### src/rtl/execute_stage_pipelined.sv
// execute_stage_pipelined
//   Execute stage: ALU, condition-code register {C,N,Z}, branch resolution and an
//   iterative shift-add multiplier. Results are held in a registered EX/MEM output
//   with a valid/ready handshake.
// Ports
//   clk, rst                      clock (rising edge), synchronous active-high reset
//   inValid / inReady             upstream handshake
//   aluOp, func, aluSrc           ALU control; operand B = aluSrc ? imm : readData2
//   branch, brCond                branch control (0 JZ, 1 JN, 2 JC, 3 JMP)
//   readData1, readData2, imm     operands (readData1 doubles as branch target)
//   outValid / outReady           downstream handshake
//   aluResult, branchTaken,
//   branchTarget, flags           registered results; flags = {C,N,Z}
module execute_stage_pipelined #(
  parameter int unsigned WIDTH  = 16,
  parameter int unsigned MUL_EN = 1
) (
  input  logic             clk,
  input  logic             rst,
  input  logic             inValid,
  output logic             inReady,
  input  logic             aluOp,
  input  logic [3:0]       func,
  input  logic             aluSrc,
  input  logic             branch,
  input  logic [1:0]       brCond,
  input  logic [WIDTH-1:0] readData1,
  input  logic [WIDTH-1:0] readData2,
  input  logic [WIDTH-1:0] imm,
  output logic             outValid,
  input  logic             outReady,
  output logic [WIDTH-1:0] aluResult,
  output logic             branchTaken,
  output logic [WIDTH-1:0] branchTarget,
  output logic [2:0]       flags
);

  localparam int unsigned SHW = $clog2(WIDTH);
  localparam int unsigned CW  = $clog2(WIDTH + 1);

  typedef enum logic [0:0] {StIdle, StBusy} state_e;

  state_e state_q, state_d;

  logic             out_valid_q, out_valid_d;
  logic [WIDTH-1:0] result_q, result_d;
  logic             taken_q, taken_d;
  logic [WIDTH-1:0] target_q, target_d;
  logic [2:0]       flags_q, flags_d;

  // Multiplier datapath
  logic [2*WIDTH-1:0] prod_q, mcand_q, prod_step, mul_final;
  logic [WIDTH-1:0]   mplier_q;
  logic [CW-1:0]      cnt_q;
  logic               mul_last, commit;

  logic [WIDTH-1:0] op_b;
  logic [SHW-1:0]   shamt;
  logic [WIDTH:0]   add_w, sub_w, inc_w, dec_w, shl_w, shr_w;
  logic             accept, out_free, is_mul;

  // Single-cycle result
  logic [WIDTH-1:0] sc_res, alu_res;
  logic             sc_taken, c_n, zn_upd;
  logic [2:0]       sc_flags, mul_flags;

  assign op_b     = aluSrc ? imm : readData2;
  assign shamt    = op_b[SHW-1:0];
  assign out_free = !out_valid_q || outReady;
  assign inReady  = (state_q == StIdle) && out_free;
  assign accept   = inValid && inReady;
  assign is_mul   = (MUL_EN != 0) && !branch && aluOp && (func == 4'd10);

  // One extra bit on each path carries the carry/borrow/shifted-out bit.
  assign add_w = {1'b0, readData1} + {1'b0, op_b};
  assign sub_w = {1'b0, readData1} - {1'b0, op_b};
  assign inc_w = {1'b0, readData1} + (WIDTH+1)'(1);
  assign dec_w = {1'b0, readData1} - (WIDTH+1)'(1);
  assign shl_w = {1'b0, readData1} << shamt;
  assign shr_w = {readData1, 1'b0} >> shamt;

  assign prod_step = prod_q + (mplier_q[0] ? mcand_q : '0);
  // cnt_q == WIDTH means all partial products are already summed (stalled completion).
  assign mul_final = (cnt_q == CW'(WIDTH)) ? prod_q : prod_step;
  assign mul_last  = (cnt_q >= CW'(WIDTH - 1));
  assign commit    = (state_q == StBusy) && mul_last && out_free;
  assign mul_flags = {|mul_final[2*WIDTH-1:WIDTH], mul_final[WIDTH-1],
                      (mul_final[WIDTH-1:0] == '0)};

  always_comb begin
    sc_res   = '0;
    sc_taken = 1'b0;
    sc_flags = flags_q;
    alu_res  = readData1;
    c_n      = flags_q[2];
    zn_upd   = 1'b1;
    if (branch) begin
      // A taken conditional branch consumes the flag it tested.
      unique case (brCond)
        2'd0: begin sc_taken = flags_q[0]; if (flags_q[0]) sc_flags[0] = 1'b0; end
        2'd1: begin sc_taken = flags_q[1]; if (flags_q[1]) sc_flags[1] = 1'b0; end
        2'd2: begin sc_taken = flags_q[2]; if (flags_q[2]) sc_flags[2] = 1'b0; end
        2'd3: sc_taken = 1'b1;
      endcase
    end else if (!aluOp) begin
      sc_res = op_b;
    end else begin
      case (func)
        4'd0: alu_res = op_b;
        4'd1: begin alu_res = add_w[WIDTH-1:0]; c_n = add_w[WIDTH]; end
        4'd2: begin alu_res = sub_w[WIDTH-1:0]; c_n = sub_w[WIDTH]; end
        4'd3: alu_res = readData1 & op_b;
        4'd4: alu_res = readData1 | op_b;
        4'd5: alu_res = ~readData1;
        4'd6: begin
          alu_res = shl_w[WIDTH-1:0];
          if (shamt != '0) c_n = shl_w[WIDTH];
        end
        4'd7: begin
          alu_res = shr_w[WIDTH:1];
          if (shamt != '0) c_n = shr_w[0];
        end
        4'd8: begin alu_res = inc_w[WIDTH-1:0]; c_n = inc_w[WIDTH]; end
        4'd9: begin alu_res = dec_w[WIDTH-1:0]; c_n = dec_w[WIDTH]; end
        4'd11: begin c_n = 1'b1; zn_upd = 1'b0; end
        4'd12: begin c_n = 1'b0; zn_upd = 1'b0; end
        default: alu_res = readData1;  // 13-15, and MUL when the multiplier is absent
      endcase
      sc_res   = alu_res;
      sc_flags = {c_n,
                  zn_upd ? alu_res[WIDTH-1] : flags_q[1],
                  zn_upd ? (alu_res == '0) : flags_q[0]};
    end
  end

  always_comb begin
    out_valid_d = out_valid_q;
    result_d    = result_q;
    taken_d     = taken_q;
    target_d    = target_q;
    flags_d     = flags_q;
    if (accept && !is_mul) begin
      out_valid_d = 1'b1;
      result_d    = sc_res;
      taken_d     = sc_taken;
      flags_d     = sc_flags;
      if (branch) target_d = readData1;
    end else if (commit) begin
      out_valid_d = 1'b1;
      result_d    = mul_final[WIDTH-1:0];
      taken_d     = 1'b0;
      flags_d     = mul_flags;
    end else if (outReady) begin
      out_valid_d = 1'b0;
    end
  end

  always_comb begin
    state_d = state_q;
    unique case (state_q)
      StIdle: if (accept && is_mul) state_d = StBusy;
      StBusy: if (commit) state_d = StIdle;
    endcase
  end

  always_ff @(posedge clk) begin
    if (rst) begin
      state_q     <= StIdle;
      out_valid_q <= 1'b0;
      result_q    <= '0;
      taken_q     <= 1'b0;
      target_q    <= '0;
      flags_q     <= '0;
      prod_q      <= '0;
      mcand_q     <= '0;
      mplier_q    <= '0;
      cnt_q       <= '0;
    end else begin
      state_q     <= state_d;
      out_valid_q <= out_valid_d;
      result_q    <= result_d;
      taken_q     <= taken_d;
      target_q    <= target_d;
      flags_q     <= flags_d;
      if (accept && is_mul) begin
        prod_q   <= '0;
        mcand_q  <= {{WIDTH{1'b0}}, readData1};
        mplier_q <= op_b;
        cnt_q    <= '0;
      end else if ((state_q == StBusy) && (cnt_q != CW'(WIDTH))) begin
        prod_q   <= prod_step;
        mcand_q  <= mcand_q << 1;
        mplier_q <= mplier_q >> 1;
        cnt_q    <= cnt_q + CW'(1);
      end
    end
  end

  assign outValid     = out_valid_q;
  assign aluResult    = result_q;
  assign branchTaken  = taken_q;
  assign branchTarget = target_q;
  assign flags        = flags_q;

endmodule

### config.mk
export PLATFORM = ihp-sg13g2
export DESIGN_NAME = execute_stage_pipelined
export DESIGN_NICKNAME = d
export VERILOG_FILES = /design/src/rtl/execute_stage_pipelined.sv
export SDC_FILE = /design/constraint.sdc
export NUM_CORES = 1
export LEC_CHECK = 0
export CAP_MARGIN = 40
export CORE_MARGIN = 20
export CORE_UTILIZATION = 65
export DETAILED_ROUTE_END_ITERATION = 16
export DONT_BUFFER_PORTS = 1
export PLACE_DENSITY = 0.82
export SETUP_SLACK_MARGIN = 0.05
export SLEW_MARGIN = 10
export SYNTH_ARGS = -nofsm -noshare
export SYNTH_HDL_FRONTEND = slang
export SYNTH_SLANG_ARGS = --single-unit
### constraint.sdc
create_clock -name clk -period 2.6 [get_ports clk]
set_input_delay 0.26 -clock clk [delete_from_list [all_inputs] [get_ports clk]]
set_output_delay 0.26 -clock clk [all_outputs]
set_load 0.01 [all_outputs]
==> impl_results.md, run 1 <==
* Status: complete, but fails checks
* Failing checks: max-fanout violations
* Initial antenna violation count at 0
* Vias in the first global route at 15893
* Simple-gate area share of the yosys netlist at 32.5%
* Peak supply drop at 23400 uV
* Startpoint Class: flop
* Commonest non-fill, non-tap cells in the layout: 293 x nand2_1, 247 x buf_1, 246 x nor2_1
* Diodes inserted at 0
* Xor-xnor portion of the synthesized cell area at 6.40%
* Initial Util at 66.2%
* H-tree levels at 5
* Main flop type after synthesis: dfrbpq_1
* Layout area overhead at 7.50%
* Grt Metal3 use at 21.9%
* Placed insts at 2342
* All-Layer GR Usage at 15.6%
* Fmax at 388 MHz
* Flop pwr share at 42.8%
* P per Cell Area at 213 nW/um^2
* Critical Path RT at 2.84 ns
* Vias per cell at 7.22
* Commonest non-fill, non-tap cell in the layout: nand2_1
* Largest net degree at the start of global routing at 44
* WL/cell at 29.3 um
* Gpl congestion at 0.627
* DIE HEIGHT at 244 um
* Design internal power at 4.80 mW
* Combinational power share at 15.0%
* Final WS setup at 0.0201 ns
* Skew-Pair Late Insertion Delay at 0.38 ns
* Place WS at -0.0765 ns
* Post-route cell area at 29000 sq um
* DIE WIDTH at 244 um
* Post-DP HPWL at 54400 um
* Post-route ant nets at 0
* CTS tree: built
* Placed cell area at 26900 sq um
* Die ar. at 59400 sq um
* CTS buffer count at 49
* Synth Warn # at 1
* Cell Rows at 53
* Layout Cells excl Fill at 2447
* Max-Cap Viols at 0
* Flops & latches, synth at 123
* Overall Power at 6.18 mW
* Sw power at 1.38 mW
* Total grt overflow at 0
* Overall routed net length at 71800 um
* Final Hold Fails at 0
* Post-synth design cell area at 27000 sq um
* Fill cells at 2055
* Final Max Tran Viols at 0
* Post-synthesis mux area share at 4.86%
* Syn_area_per_cell at 11.8 sq um
* Multi-input gate area at 17700 sq um
* Critical path class: reg -> reg
* Hold crit path type: in -> reg
* Switching fraction of total power at 22.3%
* Crit-path max FO at 8
* Slew @ Worst Pin at 0.416 ns
* Vias at 17662
* Most used routing layer in global routing: Metal2
* Clock Sinks at 123
* Clock group share of total power at 42.2%
* Taps Inserted at 0
* FF/Latch Area at 6040 sq um
* Final Critical Period at 2.58 ns
* Fin nets at 2505
* Grt Metal2 use at 40.0%
* Arr. time, crit path at 2.82 ns
* DRT iter0 DRCs at 1981
* First drt pass iteration count at 5
* CP endpoint kind: flop
* I/O Pins at 99
* Setup Skew at 0.0122 ns
* LEAKAGE at 881 nW
* Core area at 40800 sq um
* Largest family of logic cells by synthesized area: simple AND/OR/NAND/NOR gates
* Slew HR at 83.4%
* Complex-gate fraction of the synthesized area at 21.8%
* Synth cell types at 37
* Final setup viols at 0
* Layout cell share with drive strength beyond 1 at 4.82%
* First-pass GRT wire length at 108000 um
* Unrepaired setup endpoints after global routing: yes
* Root Driver: buf_8
* Final period utilization at 99.2%
* Number of max-fanout violations in the final report at 1
* CTS max path bufs at 3
* Post-synthesis sequential area ratio at 22.3%
* DRC viols at 0
* Metal4 usage at 2.76%
* Syn Inst Count at 2287
* Port bufs at 0
* Clock slew at reported path FFs at 0.02 ns
* Setup Total Neg Slack at 0 ns
-- final timing paths --
check	startpoint	endpoint	slack, ns	cells past startpoint
worst max-delay path	mplier_q[0]$_SDFFE_PP0P_	flags[2]$_SDFFE_PP0P_	0.02	16
worst max register to register	mplier_q[0]$_SDFFE_PP0P_	flags[2]$_SDFFE_PP0P_	0.02	16
worst min register to register	mcand_q[25]$_SDFFE_PP0P_	mcand_q[26]$_SDFFE_PP0P_	0.31	2
worst min-delay path	readData1[10]	branchTarget[10]$_SDFFE_PP0P_	0.007	2
-- stage by stage --
stage	util [%]	hold slack, ns
floorplan	-	0.282
CTS	70.4	0.000532
global route	71.1	0.00403
global placement	65.9	0.295
finish	71.1	0.00666
detailed placement	65.9	0.307
-- repair_timing --
action | in CTS | in global routing
setup endpoints to repair | 2 | 6
hold buffers | 15 | 1
endpoints found under the hold margin | 53 | 1
pin swaps | 8 | 28
setup buffers | 6 | 19
resized for setup | 5 | 19
-- cell usage after synthesis (24+ instances only) --
cell type / n / area (sq um)
and2_1: 51 / 463
buf_1: 208 / 1510
mux2_1: 47 / 853
o21ai_1: 200 / 1810
dfrbpq_1: 123 / 6030
a22oi_1: 72 / 781
nor3_1: 79 / 717
xor2_1: 43 / 624
xnor2_1: 76 / 1100
a21oi_1: 198 / 1800
a21o_1: 42 / 533
nor2_1: 247 / 1790
and3_1: 24 / 305
inv_1: 67 / 365
a221oi_1: 58 / 842
nand4_1: 48 / 523
buf_2: 64 / 581
nor2b_1: 43 / 390
nand2_1: 293 / 2130
nand3_1: 112 / 1020
nand2b_1: 38 / 345
-- state kept, by name (all words and copies together) (netlist names) --
signal	cells
aluResult	16
branchTaken	1
branchTarget	16
cnt_q	5
flags	3
mcand_q	32
mplier_q	16
outValid	1
prod_q	32
state_q	1
-- cell type report --
type	instances	area share, %
clock buffer	49	5.19
clock inverter	5	0.0938
inverter	69	1.31
multi-input combinational	1779	61.1
sequential	123	20.8
tie	123	3.08
timing repair buffer	299	8.45
-- critical path, cell delays in order, from the launching register on --
cell	delay [ns]
dfrbpq_2	0.23
buf_2	0.11
nor2b_1	0.04
a221oi_1	0.14
a221oi_1	0.12
a21o_1	0.17
or4_1	0.29
nand3_1	0.11
buf_2	0.11
nand4_1	0.13
a221oi_1	0.24
xnor2_1	0.15
nand2_1	0.08
xor2_1	0.12
nand4_1	0.18
nor4_2	0.15
o21ai_1	0.07
-- cells by family after synthesis --
| kind of cell | after synthesis |
|---|---|
| buffers and inverters | 384 |
| flip-flops | 123 |
| XOR/XNOR | 119 |
| AND/OR/NAND/NOR | 1024 |
| other | 1 |
| AO/OA/AOI/OAI | 577 |
| multiplexers | 59 |
-- power groups by stage --
stage / sequential [mW] / clock (mW) / combinational, mW
6_report: 2.64 / 2.61 / 0.926
3_3_place_gp: 2.67 / 0 / 0.832
5_1_grt: 2.65 / 2.71 / 0.993
4_1_cts: 2.65 / 2.61 / 0.883
3_5_place_dp: 2.67 / 0 / 0.850
2_1_floorplan: 2.65 / 0 / 0.721
-- routing by layer --
metal / routed length [um] / vias up / part of all wire (%)
Metal1: - / 8121 / -
Metal2: 32400 / 7985 / 45
Metal3: 28400 / 1486 / 40
Metal4: 10700 / 70 / 15
Metal5: 390 / - / 0.54
No activity file was read; power rests on OpenSTA's default activity.
==> inputs of run 2 (changes only) <==
Settings changed: GPL_ROUTABILITY_DRIVEN set to 0, SETUP_SLACK_MARGIN 0.05 to not set.
==> impl_results.md, run 2 (synthesis results as in run 1) <==
* Status: complete, but fails checks
* Failing checks: max-fanout violations, negative setup slack
* Fin nets at 2500
* DIE HEIGHT at 244 um
* Final setup viols at 1
* Placed insts at 2342
* Layout cell share with drive strength beyond 1 at 4.42%
* Final Critical Period at 2.61 ns
* DRT iter0 DRCs at 1910
* CTS tree: built
* Number of max-fanout violations in the final report at 1
* Layout area overhead at 7.39%
* H-tree levels at 5
* Cell Rows at 53
* Commonest non-fill, non-tap cell in the layout: nand2_1
* Top Registers: mcand_q x32, prod_q x32
* Critical path class: reg -> reg
* Total grt overflow at 0
* Vias at 17527
* P per Cell Area at 213 nW/um^2
* Switching fraction of total power at 22.3%
* Max-Cap Viols at 0
* Diodes inserted at 0
* Combinational power share at 15.0%
* Arr. time, crit path at 2.85 ns
* First-pass GRT wire length at 108000 um
* LEAKAGE at 885 nW
* Root Driver: buf_8
* First drt pass iteration count at 5
* Commonest non-fill, non-tap cells in the layout: 293 x nand2_1, 247 x buf_1, 246 x nor2_1
* Sw power at 1.38 mW
* CP endpoint kind: flop
* Flop pwr share at 42.8%
* Startpoint Class: flop
* Clock Sinks at 123
* Unrepaired setup endpoints after global routing: yes
* Final Max Tran Viols at 0
* Skew-Pair Late Insertion Delay at 0.38 ns
* Setup Total Neg Slack at -0.00630 ns
* Slew HR at 83.2%
* Crit-path max FO at 7
* Final WS setup at -0.00630 ns
* Peak supply drop at 20900 uV
* Final Hold Fails at 0
* Die ar. at 59400 sq um
* I/O Pins at 99
* CTS max path bufs at 3
* Largest net degree at the start of global routing at 44
* Initial Util at 66.2%
* WL/cell at 29.4 um
* Clock slew at reported path FFs at 0.02 ns
* All-Layer GR Usage at 15.6%
* Design internal power at 4.80 mW
* CTS buffer count at 49
* Overall routed net length at 71800 um
* Hold crit path type: in -> reg
* Setup Skew at 0.0116 ns
* Critical Path RT at 2.84 ns
* Post-route ant nets at 0
* Post-DP HPWL at 54400 um
* Taps Inserted at 0
* Layout Cells excl Fill at 2442
* Core area at 40800 sq um
* Vias in the first global route at 15874
* DRC viols at 0
* Slew @ Worst Pin at 0.421 ns
* Vias per cell at 7.18
* Port bufs at 0
* Fmax at 384 MHz
* Initial antenna violation count at 0
* Hold WS at 0.00950 ns
* DIE WIDTH at 244 um
* Clock group share of total power at 42.2%
* Final period utilization at 100%
-- run 2: changes by cell type in the layout (fill, tap and decap cells not counted), sizes merged --
cell	before	now
buf	332	327
-- run 2: final cells by class --
| cell class | instances | area [sq um] |
|---|---|---|
| Timing Repair Buffer | 294 | 2430 |
| Multi-Input combinational cell | 1779 | 17700 |
| Inverter | 69 | 379 |
| Fill cell | 2048 | 11800 |
| Sequential cell | 123 | 6030 |
| Clock inverter | 5 | 27.2 |
| Clock buffer | 49 | 1500 |
| Tie cell | 123 | 893 |
-- run 2: worst max-delay path: stages, from the launching register on --
cell and delay, ns:
dfrbpq_2 0.24, buf_1 0.10, buf_1 0.07, a21oi_1 0.03, nor2_1 0.07, nand4_1 0.18, a21o_1 0.16, a221oi_1 0.18
a21o_2 0.20, nand3_1 0.11, nand3_1 0.11, buf_2 0.12, mux2_1 0.19, nor4_2 0.15, and4_1 0.19, nand4_1 0.15
nor4_2 0.16, o21ai_1 0.07
-- run 2: final timing paths --
| kind | startpoint | end | slack, ns | cells past startpoint |
|---|---|---|---|---|
| worst max-delay path | mplier_q[0]$_SDFFE_PP0P_ | flags[2]$_SDFFE_PP0P_ | -0.006 | 17 |
| worst min-delay path | readData1[10] | branchTarget[10]$_SDFFE_PP0P_ | 0.01 | 2 |
| worst max register to register | mplier_q[0]$_SDFFE_PP0P_ | flags[2]$_SDFFE_PP0P_ | -0.006 | 17 |
| worst min register to register | mcand_q[25]$_SDFFE_PP0P_ | mcand_q[26]$_SDFFE_PP0P_ | 0.31 | 2 |
-- run 2: per-layer routing --
layer   vias up  routed length, um  GRT usage (%)  share of wire (%)
Metal4       66              10100           2.76                 14
Metal2     7941              33000           40.0                 46
Metal3     1409              28300           21.9                 39
Metal1     8111                  -              -                  -
Metal5        -                385              0               0.54
-- run 2: stage by stage --
step	total power, mW	area (sq um)	util (%)	setup WS, ns
2_1_floorplan	3.37	27900	-	0.217
3_3_place_gp	3.50	26900	65.9	-0.0941
3_5_place_dp	3.52	26900	65.9	-0.0765
4_1_cts	6.14	28700	70.3	0.0205
5_1_grt	6.35	29000	71.1	-0.144
6_report	6.18	29000	71.1	-0.00630
-- run 2: power groups by stage --
stage / combinational (mW) / clock [mW] / sequential (mW)
finish: 0.926 / 2.61 / 2.64
global route: 0.993 / 2.71 / 2.65
CTS: 0.882 / 2.61 / 2.65
detailed placement: 0.850 / 0 / 2.67
global placement: 0.832 / 0 / 2.67
floorplan: 0.721 / 0 / 2.65
-- run 2: timing repair --
item                                   4_1_cts  5_1_grt
setup buffers                                3       17
setup endpoints to repair                    1        4
hold buffers                                15        1
pin swaps                                    3       24
gates resized for setup                      2       16
gates cloned                                 0        0
endpoints found under the hold margin       53        1
==> inputs of run 3 (changes only) <==
Settings changed: CELL_PAD_IN_SITES_DETAIL_PLACEMENT set to 1, CELL_PAD_IN_SITES_GLOBAL_PLACEMENT set to 1, CORE_UTILIZATION 65 to 50, GPL_TIMING_DRIVEN set to 0, PLACE_DENSITY 0.82 to not set, PLACE_DENSITY_LB_ADDON set to 0.1.
==> impl_results.md, run 3 (synthesis results as in run 1) <==
* Slew HR at 85.6%
* Die ar. at 74100 sq um
* Crit-path max FO at 5
* All-Layer GR Usage at 17.2%
* Vias per cell at 7.48
* Commonest non-fill, non-tap cells in the layout: 440 x buf_1, 291 x nand2_1, 242 x nor2_1
* Final period utilization at 129%
* WL Metal3 at 37900 um
* R2R Setup Slk at -0.76 ns
* Overall routed net length at 109000 um
* Skew-Pair Late Insertion Delay at 0.38 ns
* Worst flop-to-flop path startpoint: mcand_q[1]$_SDFFE_PP0P_
* Commonest non-fill, non-tap cell in the layout: buf_1
* Clock slew at reported path FFs at 0.03 ns
* CTS tree: built
* DRT iter0 DRCs at 2316
* Clock Sinks at 123
* Placed insts at 2579
* Fin nets at 2833
* Root Driver: buf_8
* P per Cell Area at 199 nW/um^2
* Critical Path RT at 2.85 ns
* Setup Skew at 0.0138 ns
* Critical path class: reg -> reg
* Hold_buf cts at 0
* Fmax at 298 MHz
* R2r endpoint: flags[2]$_SDFFE_PP0P_
* First-pass GRT wire length at 144000 um
* Hold crit path type: in -> reg
* Final setup viols at 12
* Hold WS at 0.161 ns
* CTS max path bufs at 3
* Post-DP HPWL at 77500 um
* Overall Power at 6.56 mW
* Hold Crit Depth at 4
* WL/cell at 39.1 um
* Arr. time, crit path at 3.60 ns
* DRC viols at 0
* Final Hold Fails at 0
* First drt pass iteration count at 5
* Slew @ Worst Pin at 0.361 ns
* Initial antenna violation count at 0
* Status: complete, but fails checks
* Failing checks: max-fanout violations, negative setup slack
* Hold EP: branchTaken$_SDFFE_PP0P_
* H-tree levels at 5
* Hold path start: brCond[0]
* CP endpoint kind: flop
* DIE WIDTH at 272 um
* Layout cell share with drive strength beyond 1 at 11.1%
* LEAKAGE at 1090 nW
* DIE HEIGHT at 272 um
* Cell Rows at 60
* Final WS setup at -0.756 ns
* Initial Util at 51.3%
* Vias at 20754
* Core area at 52600 sq um
* Placed cell area at 29100 sq um
* Peak supply drop at 5240 uV
* Final core utilization at 62.8%
* Final Max Tran Viols at 0
* Number of max-fanout violations in the final report at 1
* I/O Pins at 99
* CTS buffer count at 49
* DR WL Metal4 at 19700 um
* Max-Cap Viols at 0
* Largest net degree at the start of global routing at 17
* Fill cells at 3947
* Total grt overflow at 0
* Top Registers: mcand_q x32, prod_q x32
* Post-route ant nets at 0
* Vias in the first global route at 18265
* Taps Inserted at 0
* Startpoint Class: flop
* Port bufs at 0
* Final Critical Period at 3.36 ns
* Layout Cells excl Fill at 2775
* Layout area overhead at 22.4%
* Metal2 WL at 50600 um
* Post-route cell area at 33000 sq um
* Unrepaired setup endpoints after global routing: yes
* R2R cell count at 21
* Diodes inserted at 0
==> run 3: cell types whose count changed in the layout (fill, tap and decap cells not counted), sizes merged <==
| cell | before | now |
|---|---|---|
| buf | 327 | 676 |
| dlygate4sd3 | 16 | 0 |
==> run 3: metrics by stage <==
stage                     setup slack [ns]  setup TNS (ns)
after floorplan                      0.217               0
after global placement              -0.828           -3.07
after detailed placement             -2.42          -51.08
after CTS                           -0.507          -0.610
after global routing                -0.891           -5.26
final                               -0.756           -3.54
==> run 3: where the power goes <==
group / total (mW) / internal (mW) / switching [mW]
Clock: 2.68 / 1.83 / 0.852
Combinational: 1.23 / 0.462 / 0.773
Sequential: 2.64 / 2.61 / 0.0309
==> run 3: worst max path at each step <==
| stage | slack, ns | from | end |
|---|---|---|---|
| floorplan | 0.22 | prod_q[2]$_SDFFE_PP0P_ | flags[2]$_SDFFE_PP0P_ |
| global placement | -0.83 | prod_q[2]$_SDFFE_PP0P_ | flags[2]$_SDFFE_PP0P_ |
| detailed placement | -2.42 | mplier_q[0]$_SDFFE_PP0P_ | flags[2]$_SDFFE_PP0P_ |
| CTS | -0.51 | mplier_q[0]$_SDFFE_PP0P_ | flags[2]$_SDFFE_PP0P_ |
| global route | -0.89 | mcand_q[1]$_SDFFE_PP0P_ | flags[2]$_SDFFE_PP0P_ |
| finish | -0.76 | mcand_q[1]$_SDFFE_PP0P_ | flags[2]$_SDFFE_PP0P_ |
==> run 3: final cells by class <==
type	instances	area [sq um]	area share (%)
Timing Repair Buffer	324	3240	9.82
Clock buffer	49	1500	4.55
Multi-Input combinational cell	1779	17900	54.3
Tie cell	123	893	2.70
Inverter	69	379	1.15
Sequential cell	123	6030	18.3
Buffer	303	3020	9.13
Clock inverter	5	27.2	0.0824
==> run 3: routing by layer <==
layer	track usage [%]	vias to the layer above	part of all wire (%)
Metal4	4.20	71	18
Metal2	46.0	9894	47
Metal3	21.7	1981	35
Metal1	-	8808	-
Metal5	0	-	0.42
==> run 3: worst max-delay path, stage by stage (launching register included) <==
cell and delay (ns):
dfrbpq_1 0.21, buf_8 0.10, nor2_2 0.05, a221oi_1 0.17
buf_2 0.13, nand4_1 0.19, a21o_1 0.17, a221oi_1 0.15
buf_2 0.14, buf_1 0.08, a21o_1 0.12, buf_8 0.09
nand3_1 0.14, nand3_1 0.10, buf_2 0.12, buf_1 0.09
mux2_1 0.19, nor4_2 0.15, and4_1 0.18, nand4_1 0.25
nor4_2 0.30, o21ai_1 0.10
==> run 3: timing repair <==
| item | in CTS | in global routing |
|---|---|---|
| pin swaps | 55 | 83 |
| setup buffers | 74 | 101 |
| gates resized for setup | 133 | 81 |
| endpoints found under the setup margin | 46 | 38 |
